<file path="src/rtl/upgm_pkg.sv">
// upgm_pkg: microprogram ROM geometry shared by the sequencer, the decoder
// and the host loader.
//   uaddr_t : one microaddress (selects one ROM word)
//   upgm_t  : one microword as stored in the ROM
package upgm_pkg;
  typedef logic [9:0]  uaddr_t;
  typedef logic [31:0] upgm_t;
endpackage

</file>
<file path="src/rtl/useq_ctrl_pkg.sv">
// useq_types: encodings used by the microprogram sequencer.
//   seq_op_t         : next-address op field decoded from the microword
//   state_t          : sequencer / ROM-ownership state
//   USEQ_STACK_DEPTH : default return-stack depth
package useq_types;
  typedef enum logic [2:0] {
    OP_NEXT     = 3'd0,
    OP_JUMP     = 3'd1,
    OP_BRT      = 3'd2,
    OP_BRF      = 3'd3,
    OP_CALL     = 3'd4,
    OP_RET      = 3'd5,
    OP_DISPATCH = 3'd6,
    OP_HALT     = 3'd7
  } seq_op_t;

  typedef enum logic [2:0] {
    S_START   = 3'd0,
    S_RUN     = 3'd1,
    S_HALT    = 3'd2,
    S_LOAD    = 3'd3,
    S_RESTART = 3'd4
  } state_t;

  localparam int USEQ_STACK_DEPTH = 4;
endpackage

</file>
<file path="src/rtl/useq_ctrl_stack.sv">
// useq_stack: return-address LIFO for microprogram CALL/RET.
//   clk, rst_n : clock, async active-low reset (empties the stack)
//   clr        : synchronous empty, wins over push/pop
//   push, din  : push din when not full
//   pop        : drop the top entry when not empty
//   full/empty : occupancy flags from the registered pointer
//   top        : most recently pushed entry (don't care when empty)
module useq_stack #(
  parameter int DEPTH = 4,
  parameter int W     = 10
) (
  input  logic         clk,
  input  logic         rst_n,
  input  logic         clr,
  input  logic         push,
  input  logic         pop,
  input  logic [W-1:0] din,
  output logic         full,
  output logic         empty,
  output logic [W-1:0] top
);
  localparam int PW = $clog2(DEPTH + 1);
  localparam int IW = (DEPTH > 1) ? $clog2(DEPTH) : 1;

  logic [DEPTH-1:0][W-1:0] mem;
  logic [PW-1:0]           sp;
  logic [IW-1:0]           wr_idx, rd_idx;

  assign wr_idx = IW'(sp);
  assign rd_idx = IW'(sp - PW'(1));
  assign full   = (sp == PW'(DEPTH));
  assign empty  = (sp == '0);
  assign top    = mem[rd_idx];

  always_ff @(posedge clk or negedge rst_n) begin
    if (!rst_n) begin
      sp  <= '0;
      mem <= '0;
    end else if (clr) begin
      sp <= '0;
    end else if (push && !full) begin
      mem[wr_idx] <= din;
      sp          <= sp + PW'(1);
    end else if (pop && !empty) begin
      sp <= sp - PW'(1);
    end
  end
endmodule

</file>
<file path="src/rtl/useq_ctrl.sv">
// useq_ctrl: microprogram sequencer and uprogram-ROM access arbiter.
// Sole driver of the ROM address / write-enable / write-data pins.
//   clk, rst_n            : clock (ROM reads/writes on negedge), async reset
//   stall                 : hold the current microaddress
//   seq_op/cond/target    : next-address control decoded from the microword
//   dispatch_addr         : opcode-mapped entry point
//   load_req/valid/addr/wdata : host loader port, load_gnt = loader owns ROM
//   upgm_addr/we/wdata    : ROM pins
//   uinstr_valid          : ROM word at this posedge belongs to the sequence
//   halted, fault         : in HALT; sticky stack overflow/underflow
module useq_ctrl
  import upgm_pkg::*;
  import useq_types::*;
#(
  parameter int UADDR_W     = $bits(uaddr_t),
  parameter int UPGM_W      = $bits(upgm_t),
  parameter int STACK_DEPTH = USEQ_STACK_DEPTH
) (
  input  logic               clk,
  input  logic               rst_n,
  input  logic               stall,
  input  logic [2:0]         seq_op,
  input  logic               seq_cond,
  input  logic [UADDR_W-1:0] seq_target,
  input  logic [UADDR_W-1:0] dispatch_addr,
  input  logic               load_req,
  input  logic               load_valid,
  input  logic [UADDR_W-1:0] load_addr,
  input  logic [UPGM_W-1:0]  load_wdata,
  output logic               load_gnt,
  output logic [UADDR_W-1:0] upgm_addr,
  output logic               upgm_we,
  output logic [UPGM_W-1:0]  upgm_wdata,
  output logic               uinstr_valid,
  output logic               halted,
  output logic               fault
);
  // State codes come from the package enum so the encoding lives in one place.
  localparam logic [2:0] ST_START   = S_START;
  localparam logic [2:0] ST_RUN     = S_RUN;
  localparam logic [2:0] ST_HALT    = S_HALT;
  localparam logic [2:0] ST_LOAD    = S_LOAD;
  localparam logic [2:0] ST_RESTART = S_RESTART;

  logic [2:0]         state, state_d;
  logic [UADDR_W-1:0] addr, addr_d, addr_inc, stk_top;
  logic               fault_d, push, pop, clr, stk_full, stk_empty;

  assign addr_inc = addr + UADDR_W'(1);

  useq_stack #(.DEPTH(STACK_DEPTH), .W(UADDR_W)) u_stack (
    .clk  (clk),
    .rst_n(rst_n),
    .clr  (clr),
    .push (push),
    .pop  (pop),
    .din  (addr_inc),
    .full (stk_full),
    .empty(stk_empty),
    .top  (stk_top)
  );

  always_comb begin
    state_d = state;
    addr_d  = addr;
    fault_d = fault;
    push    = 1'b0;
    pop     = 1'b0;
    clr     = 1'b0;
    case (state)
      ST_START: state_d = load_req ? ST_LOAD : ST_RUN;
      ST_RUN: begin
        // Loader wins over both stall and the in-flight op.
        if (load_req) begin
          state_d = ST_LOAD;
        end else if (!stall) begin
          case (seq_op_t'(seq_op))
            OP_NEXT:     addr_d = addr_inc;
            OP_JUMP:     addr_d = seq_target;
            OP_BRT:      addr_d = seq_cond ? seq_target : addr_inc;
            OP_BRF:      addr_d = seq_cond ? addr_inc : seq_target;
            OP_CALL: begin
              if (stk_full) begin
                fault_d = 1'b1;
                state_d = ST_HALT;
              end else begin
                push   = 1'b1;
                addr_d = seq_target;
              end
            end
            OP_RET: begin
              if (stk_empty) begin
                fault_d = 1'b1;
                state_d = ST_HALT;
              end else begin
                pop    = 1'b1;
                addr_d = stk_top;
              end
            end
            OP_DISPATCH: addr_d  = dispatch_addr;
            default:     state_d = ST_HALT;
          endcase
        end
      end
      ST_HALT: if (load_req) state_d = ST_LOAD;
      ST_LOAD: begin
        // Zero the address and stack on the way out so RESTART fetches word 0.
        if (!load_req) begin
          state_d = ST_RESTART;
          addr_d  = '0;
          clr     = 1'b1;
        end
      end
      ST_RESTART: state_d = ST_RUN;
      default:    state_d = ST_START;
    endcase
  end

  always_ff @(posedge clk or negedge rst_n) begin
    if (!rst_n) begin
      state <= ST_START;
      addr  <= '0;
      fault <= 1'b0;
    end else begin
      state <= state_d;
      addr  <= addr_d;
      fault <= fault_d;
    end
  end

  // Loader-side pins decode straight from the state register, so an async
  // reset drops write-enable and grant without waiting for a clock.
  assign load_gnt     = (state == ST_LOAD);
  assign upgm_addr    = load_gnt ? load_addr : addr;
  assign upgm_we      = load_gnt & load_valid;
  assign upgm_wdata   = load_gnt ? load_wdata : '0;
  assign uinstr_valid = (state == ST_RUN);
  assign halted       = (state == ST_HALT);
endmodule
</file>
<file path="config.mk">
export PLATFORM = asap7
export DESIGN_NAME = useq_ctrl
export DESIGN_NICKNAME = d
export VERILOG_FILES = /design/src/rtl/upgm_pkg.sv /design/src/rtl/useq_ctrl_pkg.sv /design/src/rtl/useq_ctrl_stack.sv /design/src/rtl/useq_ctrl.sv
export SDC_FILE = /design/constraint.sdc
export NUM_CORES = 1
export LEC_CHECK = 0
export ABC_CLOCK_PERIOD_IN_PS = 198
export BUFFER_PORTS_ARGS = -buffer_cell BUFx4_ASAP7_75t_R
export CAP_MARGIN = 20
export CORE_AREA = 1 1 12.6 12.8
export CORNER = BC
export DETAILED_ROUTE_END_ITERATION = 12
export DIE_AREA = 0 0 13.6 13.8
export PLACE_DENSITY = 0.72
export SYNTH_ARGS = -nofsm -noshare
export SYNTH_HDL_FRONTEND = slang
export SYNTH_SLANG_ARGS = --single-unit
</file>
<file path="constraint.sdc">
# times in ps, capacitances in fF
create_clock -name clk -period 198 [get_ports clk]
set_input_delay 29.7 -clock clk [delete_from_list [all_inputs] [get_ports clk]]
set_output_delay 29.7 -clock clk [all_outputs]
set_load 1 [all_outputs]
</file>
==> results of run 1 <==
==> cell usage in the layout, fill, tap and decap left out, drive strengths merged <==
master / instances
TIEHI: 57
AO211: 2
AO32: 2
OA21: 36
OAI22: 1
NAND3: 3
XNOR2: 3
NOR2: 30
OR4: 5
DFFASRHQN: 57
AO221: 11
OA211: 16
OR2: 3
OAI21: 5
AND5: 2
AND4: 9
AND3: 12
NAND2: 50
OA31: 2
OR3: 7
OR5: 6
CKINVDC: 1
AOI21: 2
AO22: 1
AOI22: 1
AND2: 55
BUF: 206
INV: 42
AO31: 1
AO21: 41
XOR2: 5
AO222: 6
==> sequential cells by signal, indices dropped and copies added (netlist names) <==
| name | count |
|---|---|
| u_stack.mem | 40 |
| addr | 10 |
| state | 3 |
| u_stack.sp | 3 |
| fault | 1 |
==> power by group <==
group | total (mW) | switching [mW] | leakage, nW | internal (mW)
Combinational | 1.16 | 0.480 | 49.8 | 0.685
Sequential | 0.583 | 0.0941 | 6.77 | 0.489
Clock | 0.354 | 0.199 | 1.32 | 0.155
==> logic make-up (layout without fill, tap and decap cells) <==
kind of cell | count (synthesis) | after routing | share of synthesized area, %
other | 1 | 57 | 0.0748
XOR/XNOR | 8 | 8 | 2.22
AND/OR/NAND/NOR | 182 | 182 | 28.6
buffers and inverters | 71 | 249 | 7.55
AO/OA/AOI/OAI | 127 | 127 | 24.6
flip-flops | 57 | 57 | 36.9
==> final cells by class <==
class	count	area, sq um
clock buffers	10	1.09
clock inverters	6	0.816
fillers	665	49.6
inverters	37	1.69
multi-input cells	317	33.7
flip-flops and latches	57	21.6
well taps	86	2.51
tie cells	57	2.49
repair buffers	196	20.7
==> critical path, stage by stage, from the launching register on <==
cell and delay (ps):
DFFASRHQNx1_ASAP7_75t_R 47, INVx2_ASAP7_75t_R 14, AND3x4_ASAP7_75t_R 28, BUFx12f_ASAP7_75t_R 16, NOR2x1_ASAP7_75t_R 7, AO21x1_ASAP7_75t_R 17, BUFx4_ASAP7_75t_R 19
==> worst max-delay path by stage <==
stage / startpoint / endpoint / depth (start not counted)
floorplan: state[1]$_DFFE_PN0P_ / u_stack.mem[18]$_DFFE_PN0P_ / 6
global placement: state[0]$_DFFE_PN0P_ / u_stack.mem[17]$_DFFE_PN0P_ / 5
detailed placement: state[0]$_DFFE_PN0P_ / u_stack.mem[15]$_DFFE_PN0P_ / 5
CTS: state[1]$_DFFE_PN0P_ / upgm_addr[6] / 6
global route: state[1]$_DFFE_PN0P_ / upgm_addr[2] / 6
finish: state[1]$_DFFE_PN0P_ / upgm_addr[2] / 6
==> repair_timing <==
item	CTS	global route
hold buffers	1	0
hold endpoints to repair	1	0
setup buffers	11	6
pin swaps	7	9
cloned	7	3
setup endpoints to repair	85	94
gates resized for setup	48	22
==> metal layers <==
layer / vias to the layer above / GRT usage, % / wire [um]
M7: - / 0 / 0
M6: 0 / 0 / 0
M5: 0 / 2.94 / 41
M4: 38 / 2.39 / 182
M3: 357 / 19.9 / 752
M2: 2720 / 21.7 / 542
M1: 1937 / - / -
==> qor.tcl, run 1 <==
set qor(diodes) 0
set qor(fin_skew_ps) 3.15
set qor(setup_tns_after_final_layout_ps) -1572
set qor(clock-sinks) 57
set qor(yosys.cell_types.count) 36
set qor(final_cell_count_no_fill) 766
set qor(synth.ff_latch_count) 57
set qor(rr_startpoint) {state[2]$_DFFE_PN0P_}
set qor(worst_r2r_endpoint) {u_stack.mem[0]$_DFFE_PN0P_}
set qor(timing.fmax_ghz) 4.41
set qor(ctsRootBufferMaster) {BUFx4_ASAP7_75t_R}
set qor(final-setup-viol-count) 84
set qor(grt_max_degree) 58
set qor(total_power_mw) 2.10
set qor(dpl_cell_area_sq_um) 77.7
set qor(yosys.area.top_type_share_pct) 36.9
set qor(timing_hold_violations_final) 0
set qor(critPathMaxFanout) 7
set qor(route.detailed.drc) 0
set qor(final.min_clock_period_ps) 227
set qor(h-tree-depth) 3
set qor(wl_per_cell_um) 1.98
set qor(cts_made_buffers) 9
set qor(wirelength_um) 1520
set qor(initialDrtViolationCount) 195
set qor(fin_crit_sh_pct) 114
set qor(timing.reg2reg.worst_path_depth) 8
set qor(gp_routability_congestion) 0.576
set qor(place_hpwl_um) 1100
set qor(area.growth.synth_to_final_pct) 44.5
set qor(total_placed_cells_including_tap_cells) 724
set qor(power.leakage_nw) 57.8
set qor(fin_nets) 746
set qor(core_area_sq_um) 134
set qor(synth.largest_area_cell) {DFFASRHQNx1_ASAP7_75t_R}
set qor(initial_core_util_pct) 43.6
set qor(postLayoutCoreUtil_pct) 63.0
set qor(cp-start-kind) {flip-flop}
set qor(powerDensity_nw_per_um2) 24800
set qor(post_synth_instance_area_sq_um) 58.5
set qor(synthesis.area_per_instance_sq_um) 0.131
set qor(syn-instance-count) 446
set qor(synth.area.top_cells) {DFFASRHQNx1_ASAP7_75t_R (37%), AND2x2_ASAP7_75t_R (8.2%), NAND2x1_ASAP7_75t_R (7.5%)}
set qor(holdWs_ps) 3.06
set qor(grt.total_usage_pct) 9.62
set qor(hold_class) {in2async}
set qor(finalMaxSlewViolations) 0
set qor(clock_latency_ps) 47
set qor(cap_viol_max_count) 0
set qor(grt_pass1_wl_um) 2320
set qor(synthArstFlopShare_pct) 100
set qor(synth-warning-count) 1
set qor(tritoncts) {built}
set qor(ctsLongestPathBuffers) 2
set qor(globalRoute.totalOverflow) 0
set qor(cp_endpoint_kind) {output port}
set qor(detail_route.vias_per_cell) 6.60
set qor(timing.max_slew.rel_slack_pct) 57.0
set qor(dp_worst_setup_slack_ps) -4.51
set qor(buffer_ports.inserted) 117
set qor(postLayoutCellArea_sq_um) 84.6
set qor(cts.clk_slew.worst_paths_ps) 18
set qor(setup_ws_ps) -28.6
set qor(floorplan.io_pins) 118
set qor(synth_top_cells_by_count) {DFFASRHQNx1_ASAP7_75t_R (57), AND2x2_ASAP7_75t_R (55), NAND2x1_ASAP7_75t_R (50)}
set qor(post_route_cells_drive_above_1_share_pct) 53.7
set qor(worst_tran_pin_value_ps) 138
set qor(ys_seq_area_share_pct) 36.9
set qor(r2r_slack_ps) -23
set qor(run_status) {complete, but fails checks}
set qor(arrival_ps) 197
set qor(rsz_0062_raised_after_global_routing) {yes}
set qor(antenna_violating_nets_post_route) 0
set qor(dieArea_sq_um) 188
set qor(core.rowCount) 43
set qor(drt_pre_antenna_iters) 4
set qor(max_vdd_drop_uv) 6460
set qor(synth_flop_cell) {DFFASRHQNx1_ASAP7_75t_R}
set qor(violations) {setup timing}
set qor(setup.worst_path.class) {reg2out}
set qor(fp.dieH_um) 13.8
set qor(vias) 5052
set qor(timing.critical_path.required_ps) 168
set qor(library_cell_with_the_highest_instance_count_after_synthesis) {DFFASRHQNx1_ASAP7_75t_R}
set qor(number_of_global_route_vias_before_repair) 4615
set qor(die_x_um) 13.6
No activity file was read; power rests on OpenSTA's default activity.
==> run 2: changes to the inputs <==
Settings changed: RECOVER_POWER from default to 50.
==> run 2 against run 1 <==
Net effect: the run still ends with setup timing unresolved; core utilization about the same; global-route usage unchanged; worst setup slack unchanged; final cell count unchanged; critical path depth unchanged; combinational power about the same.
==> qor.tcl, run 2 (synthesis results as in run 1) <==
set qor(run_status) {complete, but fails checks}
set qor(violations) {setup timing}
set qor(fin_nets) 746
set qor(diodes) 0
set qor(layout_common_cells) {BUFx4_ASAP7_75t_R (115), DFFASRHQNx1_ASAP7_75t_R (57), TIEHIx1_ASAP7_75t_R (57), AND2x2_ASAP7_75t_R (52), BUFx3_ASAP7_75t_R (51)}
set qor(worstPathCellList) {INVx2, AND3x4, BUFx12f, NOR2x1, AO21x1, BUFx4}
set qor(antenna_violating_nets_post_route) 0
set qor(clock-sinks) 57
set qor(hold_class) {in2reg}
set qor(cts.clk_slew.worst_paths_ps) 17
set qor(final.min_clock_period_ps) 227
set qor(globalRoute.totalOverflow) 0
set qor(buffer_ports.inserted) 117
set qor(arrival_ps) 197
set qor(cap_viol_max_count) 0
set qor(grt_pass1_wl_um) 2320
set qor(ctsLongestPathBuffers) 2
set qor(final-setup-viol-count) 84
set qor(dp_worst_setup_slack_ps) -4.51
set qor(powerDensity_nw_per_um2) 24900
set qor(die_x_um) 13.6
set qor(core_area_sq_um) 134
set qor(largest_register_ffs) 40
set qor(area.growth.synth_to_final_pct) 44.5
set qor(holdWs_ps) 10.4
set qor(worst_tran_pin_value_ps) 210
set qor(initialDrtViolationCount) 195
set qor(nFillCells) 666
set qor(fp.dieH_um) 13.8
set qor(grt.total_usage_pct) 9.62
set qor(holdPathStages) 3
set qor(core.rowCount) 43
set qor(finalMaxSlewViolations) 0
set qor(cp_slowest_stage_delay_ps) 47
set qor(dieArea_sq_um) 188
set qor(max_vdd_drop_uv) 6470
set qor(reg.largest.list) {u_stack.mem: 40 flops, addr: 10 flops}
set qor(timing_hold_violations_final) 0
set qor(detail_route.vias_per_cell) 6.60
set qor(wirelength_um) 1520
set qor(fin_skew_ps) 3.15
set qor(floorplan.io_pins) 118
set qor(critPathMaxFanout) 7
set qor(tritoncts) {built}
set qor(timing.fmax_ghz) 4.41
set qor(fin_crit_sh_pct) 114
set qor(cp-start-kind) {flip-flop}
set qor(largest_register) {u_stack.mem}
set qor(h-tree-depth) 3
set qor(most_common_cell_after_layout_fill_and_taps_aside) {BUFx4_ASAP7_75t_R}
set qor(clock_latency_ps) 47
set qor(route.detailed.drc) 0
set qor(ctsRootBufferMaster) {BUFx4_ASAP7_75t_R}
set qor(post_route_cells_drive_above_1_share_pct) 53.7
set qor(vias) 5052
set qor(drt_pre_antenna_iters) 4
set qor(cts_made_buffers) 9
set qor(initial_core_util_pct) 43.6
set qor(critical-path-slowest-cell) {DFFASRHQNx1_ASAP7_75t_R}
set qor(seq_area_sq_um) 21.6
set qor(rsz_0062_raised_after_global_routing) {yes}
set qor(timing.critical_path.required_ps) 168
set qor(gp_routability_congestion) 0.576
set qor(wl_per_cell_um) 1.98
set qor(timing.max_slew.rel_slack_pct) 34.2
set qor(power.leakage_nw) 57.8
set qor(cp_endpoint_kind) {output port}
set qor(timing.reg2reg.worst_path_depth) 8
set qor(number_of_global_route_vias_before_repair) 4615
set qor(multiInputGateArea_sq_um) 33.7
set qor(setup.worst_path.class) {reg2out}
set qor(grt_max_degree) 58
set qor(setup_ws_ps) -28.6
set qor(place_hpwl_um) 1100
[run 2: cell count changes in the layout (fill, tap and decap cells not counted)]
cell and delta:
BUFx2_ASAP7_75t_R +1, BUFx4_ASAP7_75t_R -1
[run 2: per-layer routing]
layer	up-vias	global-route usage [%]	wire, um
M4	38	2.39	182
M7	-	0	0
M3	357	19.9	752
M5	0	2.94	41
M6	0	0	0
M1	1937	-	-
M2	2720	21.7	542
[run 2: report_power, final]
group / internal (mW) / total [mW] / switching [mW] / leakage [nW]
logic: 0.685 / 1.16 / 0.480 / 49.7
registers: 0.489 / 0.583 / 0.0941 / 6.77
clock network: 0.155 / 0.354 / 0.199 / 1.32
[run 2: path summary, 6_finish.rpt]
| path | startpoint | endpoint | slack (ps) |
|---|---|---|---|
| setup / recovery | state[1]$_DFFE_PN0P_ | upgm_addr[2] | -29 |
| max in group asynchronous | rst_n | addr[2]$_DFFE_PN0P_ | 126 |
| hold / removal | seq_target[3] | addr[3]$_DFFE_PN0P_ | 10 |
| hold reg to reg | fault$_DFFE_PN0P_ | fault$_DFFE_PN0P_ | 37 |
| min in group asynchronous | rst_n | u_stack.mem[26]$_DFFE_PN0P_ | 23 |
| setup reg to reg | state[2]$_DFFE_PN0P_ | u_stack.mem[0]$_DFFE_PN0P_ | -23 |
[run 2: cell type report]
| type | instances | share of cell area, % |
|---|---|---|
| Sequential cell | 57 | 25.6 |
| Tie cell | 57 | 2.95 |
| Inverter | 37 | 2.00 |
| Multi-Input combinational cell | 317 | 39.9 |
| Clock inverter | 6 | 0.966 |
| Timing Repair Buffer | 196 | 24.4 |
| Tap cell | 86 | 2.97 |
| Clock buffer | 10 | 1.29 |
[run 2: repair_timing]
item                                    in CTS  in global routing
gates cloned                                 7                  3
endpoints found under the setup margin      85                 94
setup buffers                               11                  6
endpoints found under the hold margin        1                  0
resized for setup                           48                 22
hold buffers                                 1                  0
pin swaps                                    7                  9
[run 2: critical path, delay by kind of cell (launching register included)]
kind,cells,cell delay [ps]
DFF,1,47
AOI/OAI and AO/OA,1,17
buffers and inverters,3,49
and+or+nand+nor,2,35
[run 2: through the flow]
step	instance area (sq um)	power [mW]	std cells	setup TNS, ps	utilization, %
after global placement	77.7	1.61	724	-41.9	57.9
final	84.5	2.10	766	-1572	63.0
after floorplan	61.1	1.28	502	-69.3	-
after CTS	83.1	2.05	759	-1517	61.9
after detailed placement	77.7	1.62	724	-101	57.9
after global routing	84.5	2.17	766	-2123	63.0
==> run 3: changes to the inputs <==
Settings changed: ABC_CLOCK_PERIOD_IN_PS 198 to 180.
Clock period 198 ps to 180 ps, I/O delays scaled along.
==> run 3 against run 2 <==
Net effect: the flow still finishes with violations (setup timing); first-iteration DRC count decreased by 15%; final cell count increased by 5.5%; worst hold slack got worse by 1.2 ps; cell area increased by 5.2%; non-clock buffer count increased by 41; die area unchanged; sequential share of layout area decreased by 1.3 points; critical path type unchanged.
==> qor.tcl, run 3 (synthesis results as in run 1) <==
set qor(run_status) {complete, but fails checks}
set qor(violations) {setup timing}
set qor(dpl_cell_area_sq_um) 80.7
set qor(largest_register_ffs) 40
set qor(max_vdd_drop_uv) 8240
set qor(grt_pass1_wl_um) 2520
set qor(most_common_cell_after_layout_fill_and_taps_aside) {BUFx4_ASAP7_75t_R}
set qor(cts_made_buffers) 9
set qor(diodes) 0
set qor(initialDrtViolationCount) 166
set qor(holdWs_ps) 9.16
set qor(post_route_cells_drive_above_1_share_pct) 57.2
set qor(buffer_ports.inserted) 117
set qor(tritoncts) {built}
set qor(grt.total_usage_pct) 10.5
set qor(wirelength_um) 1640
set qor(m4_wirelength_um) 206
set qor(antenna_violating_nets_post_route) 0
set qor(h-tree-depth) 3
set qor(rr_startpoint) {state[0]$_DFFE_PN0P_}
set qor(detail_route.vias_per_cell) 6.62
set qor(timing.fmax_ghz) 4.44
set qor(cp_endpoint_kind) {output port}
set qor(worst_tran_pin_value_ps) 228
set qor(fin_skew_ps) 2.83
set qor(final-setup-viol-count) 100
set qor(dp_worst_setup_slack_ps) -19.1
set qor(timing.critical_path.required_ps) 153
set qor(ctsLongestPathBuffers) 2
set qor(final_cell_count_no_fill) 808
set qor(cts.clk_slew.worst_paths_ps) 16
set qor(gp_routability_congestion) 0.588
set qor(timing_hold_violations_final) 0
set qor(wl_per_cell_um) 2.03
set qor(fp.dieH_um) 13.8
set qor(clock-sinks) 57
set qor(globalRoute.totalOverflow) 0
set qor(fin_nets) 789
set qor(detailroute.wirelength.m3_um) 836
set qor(critPathCapture) {upgm_addr[6]}
set qor(powerDensity_nw_per_um2) 27400
set qor(cap_viol_max_count) 0
set qor(die_x_um) 13.6
set qor(initial_core_util_pct) 43.6
set qor(area.growth.synth_to_final_pct) 52.0
set qor(power.leakage_nw) 63.8
set qor(total_placed_cells_including_tap_cells) 754
set qor(timing.max_slew.rel_slack_pct) 28.8
set qor(detail_route.wirelength.m2_um) 550
set qor(cp-start-kind) {flip-flop}
set qor(r2r_slack_ps) -43
set qor(dieArea_sq_um) 188
set qor(clock_latency_ps) 46
set qor(reg.largest.list) {u_stack.mem: 40 flops, addr: 10 flops}
set qor(postLayoutCellArea_sq_um) 88.9
set qor(layout_common_cells) {BUFx4_ASAP7_75t_R (112), BUFx3_ASAP7_75t_R (81), DFFASRHQNx1_ASAP7_75t_R (57), TIEHIx1_ASAP7_75t_R (57), AND2x2_ASAP7_75t_R (52)}
set qor(core_area_sq_um) 134
set qor(number_of_global_route_vias_before_repair) 4979
set qor(timing.reg2reg.worst_path_depth) 7
set qor(setup_tns_after_final_layout_ps) -3562
set qor(setup_ws_ps) -45.2
set qor(total_power_mw) 2.44
set qor(ctsRootBufferMaster) {BUFx4_ASAP7_75t_R}
set qor(drt_pre_antenna_iters) 4
set qor(final.min_clock_period_ps) 225
set qor(largest_register) {u_stack.mem}
set qor(postLayoutCoreUtil_pct) 66.3
set qor(critPathMaxFanout) 5
set qor(vias) 5352
set qor(finalMaxSlewViolations) 0
set qor(hold_class) {in2reg}
set qor(worst_r2r_endpoint) {u_stack.mem[6]$_DFFE_PN0P_}
set qor(fin_crit_sh_pct) 125
set qor(route.detailed.drc) 0
set qor(arrival_ps) 198
set qor(critical_path.startpoint) {state[1]$_DFFE_PN0P_}
set qor(setup.worst_path.class) {reg2out}
set qor(place_hpwl_um) 1170
set qor(grt_max_degree) 58
set qor(core.rowCount) 43
set qor(rsz_0062_raised_after_global_routing) {yes}
set qor(floorplan.io_pins) 118
run 3: how the worst min path moves through the flow:
stage / to / cells past startpoint / startpoint / slack [ps]
floorplan: addr[0]$_DFFE_PN0P_ / 0 / rst_n / 10
CTS: addr[3]$_DFFE_PN0P_ / 3 / seq_target[3] / 8
global route: addr[3]$_DFFE_PN0P_ / 3 / seq_target[3] / 7
global placement: fault$_DFFE_PN0P_ / 1 / fault$_DFFE_PN0P_ / 38
detailed placement: fault$_DFFE_PN0P_ / 1 / fault$_DFFE_PN0P_ / 38
finish: addr[3]$_DFFE_PN0P_ / 3 / seq_target[3] / 9
run 3: routing by layer:
| layer | GRT usage, % | part of all wire (%) |
|---|---|---|
| M5 | 3.16 | 2.8 |
| M2 | 22.8 | 34 |
| M6 | 0 | 0 |
| M4 | 2.78 | 13 |
| M7 | 0 | 0 |
| M3 | 22.5 | 51 |
run 3: timing repair:
action	CTS	global route
hold endpoints to repair	6	0
setup endpoints to repair	98	101
setup buffers	23	7
gates cloned	10	1
pin swaps	14	13
hold buffers	1	0
resized for setup	59	31
run 3: layout make-up:
type | instances | area [sq um]
inverters | 37 | 1.72
well taps | 86 | 2.51
flip-flops and latches | 57 | 21.6
fillers | 650 | 45.2
repair buffers | 237 | 24.7
clock inverters | 4 | 0.321
clock buffers | 11 | 1.33
multi-input cells | 319 | 34.2
tie cells | 57 | 2.49
run 3: power by group:
part / internal [mW] / switching, mW / total (mW)
Clock: 0.194 / 0.189 / 0.383
Combinational: 0.841 / 0.579 / 1.42
Sequential: 0.539 / 0.0968 / 0.636
run 3: worst max-delay path: stages, from the launching register on:
cell	delay (ps)
DFFASRHQNx1_ASAP7_75t_R	47
INVx2_ASAP7_75t_R	11
BUFx6f_ASAP7_75t_R	13
AND3x4_ASAP7_75t_R	23
BUFx6f_ASAP7_75t_R	18
NOR2x2_ASAP7_75t_R	7
AO21x1_ASAP7_75t_R	19
BUFx4f_ASAP7_75t_R	13
